File: src/rtl/des_block_streamer.sv
// Byte-stream packer/unpacker around the 64-bit DES decrypt core.
// Gathers 8 input bytes per block, kicks the core, then serialises the result as 8 bytes.
module des_block_streamer #(
  parameter int unsigned TIMEOUT_CYCLES = 1023,
  parameter logic [7:0]  PAD_BYTE       = 8'h00
) (
  input  logic        clk,
  input  logic        reset,
  input  logic [63:0] des_key,
  input  logic [7:0]  in_byte,
  input  logic        in_valid,
  output logic        in_ready,
  input  logic        in_last,
  output logic [63:0] core_message,
  output logic [63:0] core_key,
  output logic        core_enable,
  output logic        core_ack,
  input  logic        core_done,
  input  logic [63:0] core_result,
  output logic [7:0]  out_byte,
  output logic        out_valid,
  input  logic        out_ready,
  output logic        out_last,
  output logic [15:0] blocks_done,
  output logic        error
);

  localparam int WCW = $clog2(TIMEOUT_CYCLES + 1);

  typedef enum logic [2:0] {
    S_FILL,
    S_KICK,
    S_WAIT_LOW,
    S_WAIT_DONE,
    S_DRAIN
  } state_t;

  state_t          state_q, state_d;
  logic [2:0]      byte_cnt_q, byte_cnt_d;
  logic [63:0]     msg_q, msg_d;
  logic [63:0]     key_q, key_d;
  logic [63:0]     out_sreg_q, out_sreg_d;
  logic            last_flag_q, last_flag_d;
  logic [2:0]      idx_q, idx_d;
  logic [WCW-1:0]  wait_cnt_q, wait_cnt_d;
  logic [15:0]     blocks_q, blocks_d;
  logic            error_q, error_d;

  logic            in_fire;
  logic            out_fire;
  logic            wait_expired;
  logic [63:0]     msg_fill;

  // Incoming byte lands in its slot; a short final block pads every later slot.
  for (genvar gi = 0; gi < 8; gi++) begin : g_slot
    assign msg_fill[63-8*gi -: 8] =
        (byte_cnt_q == 3'(gi))             ? in_byte  :
        (in_last && (byte_cnt_q < 3'(gi))) ? PAD_BYTE :
                                             msg_q[63-8*gi -: 8];
  end

  assign in_ready     = (state_q == S_FILL) && !reset;
  assign in_fire      = in_valid && in_ready;
  assign out_valid    = (state_q == S_DRAIN);
  assign out_fire     = out_valid && out_ready;
  assign out_byte     = out_sreg_q[63:56];
  assign out_last     = out_valid && last_flag_q && (idx_q == 3'd7);
  assign core_ack     = (state_q == S_KICK);
  assign core_enable  = (state_q == S_KICK) || (state_q == S_WAIT_LOW) ||
                        (state_q == S_WAIT_DONE);
  assign core_message = msg_q;
  assign core_key     = key_q;
  assign blocks_done  = blocks_q;
  assign error        = error_q;
  assign wait_expired = (wait_cnt_q == WCW'(TIMEOUT_CYCLES - 1));

  always_comb begin
    state_d     = state_q;
    byte_cnt_d  = byte_cnt_q;
    msg_d       = msg_q;
    key_d       = key_q;
    out_sreg_d  = out_sreg_q;
    last_flag_d = last_flag_q;
    idx_d       = idx_q;
    wait_cnt_d  = wait_cnt_q;
    blocks_d    = blocks_q;
    error_d     = error_q;
    case (state_q)
      S_FILL: begin
        if (in_fire) begin
          msg_d      = msg_fill;
          byte_cnt_d = byte_cnt_q + 3'd1;
          if ((byte_cnt_q == 3'd7) || in_last) begin
            key_d       = des_key;
            last_flag_d = in_last;
            state_d     = S_KICK;
          end
        end
      end
      S_KICK: begin
        wait_cnt_d = '0;
        byte_cnt_d = 3'd0;
        state_d    = S_WAIT_LOW;
      end
      S_WAIT_LOW: begin
        // A done still high here belongs to the previous run and is ignored.
        wait_cnt_d = wait_cnt_q + WCW'(1);
        if (wait_expired) begin
          error_d = 1'b1;
          state_d = S_FILL;
        end else if (!core_done) begin
          state_d = S_WAIT_DONE;
        end
      end
      S_WAIT_DONE: begin
        wait_cnt_d = wait_cnt_q + WCW'(1);
        if (wait_expired) begin
          error_d = 1'b1;
          state_d = S_FILL;
        end else if (core_done) begin
          out_sreg_d = core_result;
          idx_d      = 3'd0;
          state_d    = S_DRAIN;
        end
      end
      S_DRAIN: begin
        if (out_fire) begin
          out_sreg_d = {out_sreg_q[55:0], 8'h00};
          idx_d      = idx_q + 3'd1;
          if (idx_q == 3'd7) begin
            blocks_d   = blocks_q + 16'd1;
            byte_cnt_d = 3'd0;
            state_d    = S_FILL;
          end
        end
      end
      default: state_d = S_FILL;
    endcase
  end

  always_ff @(posedge clk) begin
    if (reset) begin
      state_q     <= S_FILL;
      byte_cnt_q  <= 3'd0;
      msg_q       <= '0;
      key_q       <= '0;
      out_sreg_q  <= '0;
      last_flag_q <= 1'b0;
      idx_q       <= 3'd0;
      wait_cnt_q  <= '0;
      blocks_q    <= 16'd0;
      error_q     <= 1'b0;
    end else begin
      state_q     <= state_d;
      byte_cnt_q  <= byte_cnt_d;
      msg_q       <= msg_d;
      key_q       <= key_d;
      out_sreg_q  <= out_sreg_d;
      last_flag_q <= last_flag_d;
      idx_q       <= idx_d;
      wait_cnt_q  <= wait_cnt_d;
      blocks_q    <= blocks_d;
      error_q     <= error_d;
    end
  end

endmodule

File: config.mk
export PLATFORM = asap7
export DESIGN_NAME = des_block_streamer
export DESIGN_NICKNAME = d
export VERILOG_FILES = /design/src/rtl/des_block_streamer.sv
export SDC_FILE = /design/constraint.sdc
export NUM_CORES = 1
export LEC_CHECK = 0
export ABC_AREA = 1
export BUFFER_PORTS_ARGS = -buffer_cell BUFx2_ASAP7_75t_R
export CORE_ASPECT_RATIO = 1.75
export CORE_MARGIN = 1
export CORE_UTILIZATION = 55
export CORNER = TC
export CTS_CLUSTER_DIAMETER = 25
export DETAILED_ROUTE_END_ITERATION = 8
export MAX_ROUTING_LAYER = M5
export PLACE_DENSITY = 0.93
export SETUP_SLACK_MARGIN = 5.0
export SYNTH_ARGS = -nofsm -noshare
export SYNTH_HDL_FRONTEND = slang
export SYNTH_SLANG_ARGS = --single-unit
File: constraint.sdc
# times in ps, capacitances in fF
create_clock -name clk -period 350 [get_ports clk]
set_input_delay 70 -clock clk [delete_from_list [all_inputs] [get_ports clk]]
set_output_delay 70 -clock clk [all_outputs]
set_load 5 [all_outputs]
# Word level (Yosys, flattened, before mapping)
# Cells that the tools add are included.
# op_classes
mux	34
n_addsub	4
magnitude_cmp	7
reduce_logical	43
n_eq_ne	21
# ops
op	count
2-to-1 mux 64 bit	3
case mux 64 bit (2 select lines)	1
2-to-1 mux 8 bit	14
2-to-1 mux 3 bit	12
AND reduction 3 bit	10
case mux 10 bit (2 select lines)	1
== test 3 bit, second input constant	6
nonzero test 2 bit	9
adder 16 x 1 -> 16 bit, second input constant	1
case mux 3 bit (5 select lines)	1
== test 3 x 2 -> 1 bit, second input constant	4
logical AND 1 bit	12
less-than comparator 3 bit, second input constant	4
adder 10 x 1 -> 10 bit, second input constant	1
== test 10 bit, second input constant	1
case mux 3 bit (3 select lines)	1
AND reduction 4 bit	2
adder 3 x 1 -> 3 bit, second input constant	2
== test 3 x 1 -> 1 bit, second input constant	2
logical NOT 3 bit	2
less-than comparator 3 x 2 -> 1 bit, second input constant	2
!= test 2 x 1 -> 1 bit, second input constant	3
!= test 2 bit, second input constant	3
!= test 3 bit, second input constant	2
8 further kinds	10
# word_totals
inputBits	142
regBits	229
word_cells	126
out_inout_bits	158

# Depth between registers and ports, before layout
# Gate-level depths: netlist of the first run.
# depth
word_depth	5
mapped_depth	12
depth_no_buf	10

# Worst setup path after synthesis of the first run
# No wires, ideal clock.
# synth_timing
path_type	register to register
start	register state_q[2]
end	register out_sreg_q[46]
setup_slack_ps	40.2
required_ps	329.5
arrival_ps	289.3
stages_incl_launch_ff	11
setup_ps	20.5
cell_sequence	DFFHQNx1 > INVx3 > AND3x1 > BUFx4f > AO21x2 > INVx3 > NAND2x2 > BUFx12f > BUFx12f > NOR2x1 > NOR2x2
# synth_via
elab_chain_cells	4
# synth_rtl
element	line_no	rtl
start: declaration	38	state_t state_q, state_d;
start signal: assignment	154	state_q <= state_d;
== test 3 bit *	64	assign out_valid = (state_q == S_DRAIN);
net out_valid	21	output logic out_valid,
logical AND 1 bit	65	assign out_fire = out_valid && out_ready;
!= test 2 x 1 -> 1 bit (no line)	n/a	
AND reduction 4 bit (no line)	n/a	
end signal: assignment	158	out_sreg_q <= out_sreg_d;
end: declaration	42	logic [63:0] out_sreg_q, out_sreg_d;
# Mark *: on every way through the listed nets, which the timed path passes. The rest lies on a longest branch.
# A chain may end at the register's enable or synchronous reset.

# Final worst setup path of the first run
# layout_timing
start	register state_q[1]
end	register out_sreg_q[27]
# layout_via
elab_chain_cells	4
# layout_rtl
element	line_no
== test 3 bit	64, 88
logical AND 1 bit	65
!= test 2 x 1 -> 1 bit (no line)	n/a
AND reduction 4 bit (no line)	n/a
# Parallel ways exist; a longest one is shown, timed or not.

==> summary.md, run 1 <==
| Metric | Value |
|---|---|
| Outcome | `finished, violations left` |
| Violated checks | `negative setup slack` |
| Die width | `15.2 um` |
| Hold Path Class | `in -> reg` |
| Row count | `between 80 and 90` |
| Critical Path RT | `approximately 420 ps` |
| First-pass GRT wire length | `about 5700 um` |
| Tcrit/Tclk final | `113%` |
| Longest Clk Path Bufs | `3` |
| Cells after Synth | `about 1.4k` |
| FF-to-FF path depth | `8` |
| Most frequent CP cell | `NOR2x1` |
| First drt pass iteration count | `4` |
| Most frequent cells in the layout | `298 x BUFx2, 244 x INVx1, 226 x DFFHQNx1` |
| Largest net degree at the start of global routing | `about 120` |
| Routability congestion estimate | `0.644` |
| MaxCap Viol Count | `0` |
| CP max-delay cell | `DFFHQNx2` |
| P_leak | `roughly 190 nW` |
| Htree depth | `1` |
| Avg Vias per Cell | `approximately 6.6` |
| Cell Chain, Critical Path | `BUFx3, AND2x2, NAND2x2, BUFx24, NOR2x1, AO21x1, NOR2x1, NOR2x1` |
| Max-slew violation count | `0` |
| CTS Buf Count | `13` |
| Synth Net Count | `between 1.5k and 2k` |
| Setup ws final | `-45.0 ps` |
| RSZ-0062 raised after global routing | `no` |
| Grt ovf | `0` |
| Root Driver | `BUFx8` |
| IO Count | `300` |
| Synthesized area | `168 um2` |
| Final Cell Area | `roughly 200 um2` |
| Final routed DRC violation total | `0` |
| Final min period | `395 ps` |
| Number of synthesis warnings | `1` |
| Iteration-0 DRC count of the detailed router | `~350` |
| Die Y | `25.1 um` |
| CTS tree | `built` |
| Setup violation total in the final timing report | `46` |
| Die area | `383 um2` |
| M4 wire length | `402 um` |
| Commonest non-fill, non-tap cell in the layout | `BUFx2` |
| Hold depth | `2` |
| Critical path data arrival time | `between 400 and 500 ps` |
| Slowest stage delay, CP | `approximately 63 ps` |
| Post-DP HPWL | `around 2800 um` |
| Global-route usage over all layers | `14.7%` |
| Layout area overhead | `17.5%` |
| M2 WL | `1170 um` |
| Syn_area_per_cell | `approximately 0.12 um2` |
| M3 wire length | `around 1900 um` |
| Number of global-route vias before repair | `between 10k and 15k` |
| Initial core utilization | `between 50% and 60%` |
| CP max FO | `approximately 120` |
| Yosys reg bits | `between 200 and 250` |
| N_diodes | `0` |
| Worst skew pair latency | `84 ps` |
| Routed WL per cell | `~2 um` |
| Relative slew slack | `less than 1%` |
| Vias | `~12k` |
| Register area share after synthesis | `approximately two fifths` |
| Final core utilization | `65.4%` |
| Cell variety after synth | `32` |
| F_max | `2530 MHz` |
| Cell depth of the worst setup path | `8` |
| Hold_buf cts | `0` |
| Worst-margin pin slew | `between 300 and 400 ps` |
| CP Capture Type | `register` |
| Peak VDD IR | `0.00398 V` |
| Post-Route WL | `around 3700 um` |
| CP delay by family, top | `simple AND/OR/NAND/NOR gates` |
| Share of cells above drive strength 1 | `between 30% and 40%` |
| Clock skew | `just over 10 ps` |
| Worst setup SP type | `register` |
| DP Area | `~190 um2` |
| Critical path buffer and inverter count | `2` |
| Power Dens Cells | `approximately 10000 nW/um2` |
| Post-layout nets | `1806` |
| Clk sink count | `approximately 230` |
| Area of the core | `between 300 and 400 um2` |
| CTS clock-pin slew for the worst setup and hold paths | `around 23 ps` |
| Buffers added on ports | `~300` |
| Hold Fails Final Rpt | `0` |
| Antenna Violating Nets Remaining | `0` |
| Crit Path Category | `reg -> reg` |
cells in the mapped netlist:
cell type | count | area (um2)
AO21x2 | 1 | 0.102
NOR2x2 | 20 | 2.92
INVx3 | 2 | 0.146
BUFx2 | 62 | 4.52
OA21x2 | 18 | 1.84
AND2x2 | 52 | 4.55
AOI21x1 | 47 | 5.48
AND3x1 | 40 | 3.50
OR2x2 | 2 | 0.175
NAND2x1 | 133 | 11.6
AOI211x1 | 9 | 1.57
XNOR2x2 | 1 | 0.160
NOR3x1 | 3 | 0.481
OA211x2 | 68 | 7.93
AO21x1 | 104 | 9.10
AND4x1 | 2 | 0.204
AO32x1 | 1 | 0.117
AO22x1 | 7 | 0.919
NAND3x1 | 5 | 0.802
INVx2 | 2 | 0.117
BUFx3 | 11 | 0.962
BUFx6f | 8 | 1.17
DFFHQNx1 | 229 | 66.8
BUFx12f | 3 | 0.787
OR3x1 | 23 | 2.01
BUFx4f | 7 | 0.816
NAND2x2 | 4 | 0.583
OAI21x1 | 71 | 8.28
INVx1 | 246 | 10.8
OAI22x1 | 6 | 0.875
NOR2x1 | 210 | 18.4
NAND3x2 | 2 | 0.583
worst reg2reg max path, stage by stage (launching register included):
cell and delay, ps:
DFFHQNx2 63, BUFx3 28, AND2x2 29, NAND2x2 29, BUFx24 39, NOR2x1 136, AO21x1 31, NOR2x1 15
NOR2x1 13
cell type report:
cell class | count | area (um2)
clock buffers | 19 | 5.10
clock inverters | 3 | 0.365
fillers | 1390 | 105
inverters | 250 | 11.1
multi-input cells | 829 | 82.4
flip-flops and latches | 229 | 66.8
well taps | 170 | 4.96
repair buffers | 341 | 26.9
what timing repair did:
item / in CTS / in global routing
setup buffers: 4 / 5
endpoints found under the setup margin: 3 / 31
resized for setup: 6 / 3
pin swaps: 1 / 1
through the flow:
step	cells	TNS (ps)	setup WS, ps	total power, mW	hold WS, ps
detailed placement	1810	0	27.4	1.50	58.4
finish	1841	-1541	-45.0	2.07	16.8
global route	1841	0	5.11	2.12	12.9
floorplan	1399	0	40.2	1.39	55.5
global placement	1810	0	34.6	1.49	56.8
CTS	1836	0	3.21	2.07	15.3
registers in the layout, indices dropped and copies added (netlist names):
register	flops
core_message	64
wait_cnt_q	10
last_flag_q	1
blocks_done	16
error	1
out_sreg_q	64
idx_q	3
byte_cnt_q	3
state_q	3
core_key	64
where the power goes:
group	switching (mW)	internal (mW)
combinational	0.347	0.213
sequential	0.0413	0.881
clock	0.273	0.314
total	0.662	1.41
per-layer routing:
| layer | vias to the layer above | global-route usage, % | share of wire, % |
|---|---|---|---|
| M3 | 785 | 24.7 | 52 |
| M6 | 0 | - | 0 |
| M7 | - | - | 0 |
| M5 | 0 | 3.81 | 5.3 |
| M4 | 178 | 3.37 | 11 |
| M2 | 6274 | 22.8 | 32 |
| M1 | 4890 | - | - |
final timing paths:
path | start | endpoint | slack [ps]
worst max-delay path | state_q[1]$_SDFFE_PP0P_ | out_sreg_q[27]$_SDFFE_PP0P_ | -45
worst min register to register | blocks_done[3]$_SDFFE_PP0P_ | blocks_done[3]$_SDFFE_PP0P_ | 58
worst max register to register | state_q[1]$_SDFFE_PP0P_ | out_sreg_q[27]$_SDFFE_PP0P_ | -45
worst min-delay path | des_key[58] | core_key[58]$_SDFFE_PP0P_ | 17
cell families after synthesis:
logic type	synth area share (%)
flops	39.7
simple gates	27.2
compound gates	21.5
buf+inv	11.5
xor+xnor	0.0953
No activity file was read; power rests on OpenSTA's default activity.
==> run 2, diff against run 1 <==
Settings changed: CELL_PAD_IN_SITES_DETAIL_PLACEMENT set to 0, CELL_PAD_IN_SITES_GLOBAL_PLACEMENT set to 1, CORE_UTILIZATION 55 to 42, PLACE_DENSITY 0.93 to 0.92.
Clock period 350 ps to 430 ps, I/O delays scaled along.
==> summary.md, run 2 (synthesis results as in run 1) <==
| Metric | Value |
|---|---|
| Outcome | `completed (was finished, violations left)` |
| IO Count | `300 (unchanged)` |
| Clk pwr share | `29.5% (was 28.4%)` |
| Final TNS setup | `0 ps (was -1541 ps)` |
| Number of global-route vias before repair | `11.5k (was 11.7k)` |
| Post-layout nets | `1778 (was 1806)` |
| CP max-delay cell | `DFFHQNx1 (was DFFHQNx2)` |
| CTS Buf Count | `13 (unchanged)` |
| Worst-margin pin slew | `188 ps (was 320 ps)` |
| Cts repair resizes | `0 (was 6)` |
| Global-route usage over all layers | `11.6% (was 14.7%)` |
| Hold_buf cts | `0 (unchanged)` |
| Critical path data arrival time | `308 ps (was 467 ps)` |
| Routed WL per cell | `1.99 um (about the same)` |
| Routability congestion estimate | `0.604 (was 0.644)` |
| Largest net degree at the start of global routing | `124 (was 122)` |
| First drt pass iteration count | `4 (unchanged)` |
| Number of buffers added for setup after CTS | `0 (was 4)` |
| Antenna Violating Nets Remaining | `0 (unchanged)` |
| Root Driver | `BUFx8 (unchanged)` |
| Tcrit/Tclk final | `91.6%` |
| Htree depth | `1 (unchanged)` |
| Final min period | `394 ps` |
| Post-DP HPWL | `2750 um (was 2840 um)` |
| Share of cells above drive strength 1 | `30.9% (was 32.6%)` |
| N_diodes | `0 (unchanged)` |
| Max-slew violation count | `0 (unchanged)` |
| Most frequent CP cell | `AND3x1 (was NOR2x1)` |
| Longest Clk Path Bufs | `3 (unchanged)` |
| Setup violation total in the final timing report | `0 (was 46)` |
| Most frequent cells in the layout | `299 x BUFx2, 245 x INVx1, 229 x DFFHQNx1 (was 298 x BUFx2, 244 x INVx1, 226 x DFFHQNx1)` |
| CP max FO | `8 (was 121)` |
| Die Y | `28.5 um (was 25.1 um)` |
| Hold Path Class | `in -> reg (unchanged)` |
| Post-Route WL | `3650 um (was 3660 um)` |
| FILL cells | `2031 (was 1390)` |
| Clock skew | `8.93 ps (was 10.2 ps)` |
| Hold Fails Final Rpt | `0 (unchanged)` |
| Crit Path Category | `reg -> out (was reg -> reg)` |
| Vias | `11.7k (was 12.1k)` |
| Final routed DRC violation total | `0 (unchanged)` |
| CTS clock-pin slew for the worst setup and hold paths | `19 ps (was 23 ps)` |
| Power Dens Cells | `8600 nW/um2 (was 10500 nW/um2)` |
| Layout area overhead | `16.0% (was 17.5%)` |
| Critical Path RT | `344 ps (was 422 ps)` |
| CTS tree | `built (unchanged)` |
| Commonest non-fill, non-tap cell in the layout | `BUFx2 (unchanged)` |
| Clk sink count | `229 (unchanged)` |
| Die width | `17.1 um (was 15.2 um)` |
| Worst skew pair latency | `84 ps (about the same)` |
| First-pass GRT wire length | `5720 um (was 5690 um)` |
| Sw Pwr | `537 uW (was 662 uW)` |
| Seq pwr share | `44.9% (was 44.5%)` |
| Grt ovf | `0 (unchanged)` |
| Tightest hold margin | `30.4 ps (was 16.8 ps)` |
| Cell Chain, Critical Path | `INVx3, AND3x1, AND3x1, BUFx2 (was BUFx3, AND2x2, NAND2x2, BUFx24, NOR2x1, AO21x1, NOR2x1, NOR2x1)` |
| CP Capture Type | `primary output (was register)` |
| Avg Vias per Cell | `6.36 (was 6.59)` |
| Peak VDD IR | `0.00368 V (was 0.00398 V)` |
| Relative slew slack | `41.4% (was 0.110%)` |
| MaxCap Viol Count | `0 (unchanged)` |
| Int Pwr | `1.14 mW (was 1.41 mW)` |
| Area of the core | `395 um2 (was 302 um2)` |
| Row count | `97 (was 85)` |
| Iteration-0 DRC count of the detailed router | `230 (was 352)` |
| Comb pwr share | `25.5% (was 27.1%)` |
| Sw frac | `32.0% (about the same)` |
| Buffers added on ports | `299 (unchanged)` |
| Worst setup SP type | `register (unchanged)` |
| Initial core utilization | `42.6% (was 55.6%)` |
| Slowest stage delay, CP | `78 ps (was 63 ps)` |
| F_max | `around 2500 MHz` |
| P_leak | `181 nW (was 189 nW)` |
| Die area | `488 um2 (was 383 um2)` |
| RSZ-0062 raised after global routing | `no (unchanged)` |
==> run 2: cell count changes in the layout (fill, tap and decap cells not counted), moves of 3 or more <==
cell      previous run  this run
BUFx10               4         7
BUFx3               29         7
BUFx6f              12         3
DFFHQNx1           226       229
DFFHQNx2             3         0
NAND2x1            130       133
NAND2x2              7         4
==> run 2: stage by stage <==
stage / cell area (um2) / instances / power, mW / util, % / setup slack, ps
after floorplan: 168 / 1399 / 1.14 / - / 120
after global placement: 189 / 1815 / 1.20 / 48.0 / 72.7
after detailed placement: 189 / 1815 / 1.21 / 48.0 / 64.9
after CTS: 195 / 1837 / 1.69 / 49.5 / 33.1
after global routing: 195 / 1837 / 1.72 / 49.5 / 25.0
final: 195 / 1837 / 1.68 / 49.5 / 36.0
==> run 2: layout make-up <==
| cell class | instances | area [um2] | area share (%) |
|---|---|---|---|
| multi-input combinational | 829 | 82.2 | 42.1 |
| inverter | 250 | 11.1 | 5.67 |
| clock inverter | 4 | 0.642 | 0.329 |
| tap | 194 | 5.66 | 2.90 |
| clock buffer | 18 | 5.22 | 2.67 |
| sequential | 229 | 66.8 | 34.2 |
| timing repair buffer | 313 | 23.7 | 12.1 |
==> run 2: worst paths after layout <==
path         cells past startpoint                        start  slack (ps)                       endpoint
max                              4      state_q[2]$_SDFFE_PP0P_          36                       out_last
min                              2                        reset          30  core_message[59]$_SDFFE_PP0P_
max reg2reg                      9      state_q[0]$_SDFFE_PP0P_          39    out_sreg_q[51]$_SDFFE_PP0P_
min reg2reg                      1  blocks_done[3]$_SDFFE_PP0P_          57    blocks_done[3]$_SDFFE_PP0P_
==> run 2: routing by layer <==
layer,vias up,wire length (um),global-route usage (%)
M6,0,0,-
M1,4834,-,-
M3,625,1770,18.4
M7,-,0,-
M5,0,194,3.07
M4,152,326,2.82
M2,6080,1360,19.2
==> run 2: worst max-delay path: cells and delay by family (launching register included) <==
family / cells / cell delay (ps)
flops: 1 / 78
simple gates: 2 / 91
buf+inv: 2 / 55
==> run 2: power by group through the flow <==
stage                     registers, mW  clock network (mW)  logic, mW
final                             0.754               0.496      0.429
after CTS                         0.756               0.502      0.431
after global placement            0.778                   0      0.426
after global routing              0.757               0.519      0.450
after detailed placement          0.779                   0      0.429
after floorplan                   0.768                   0      0.368
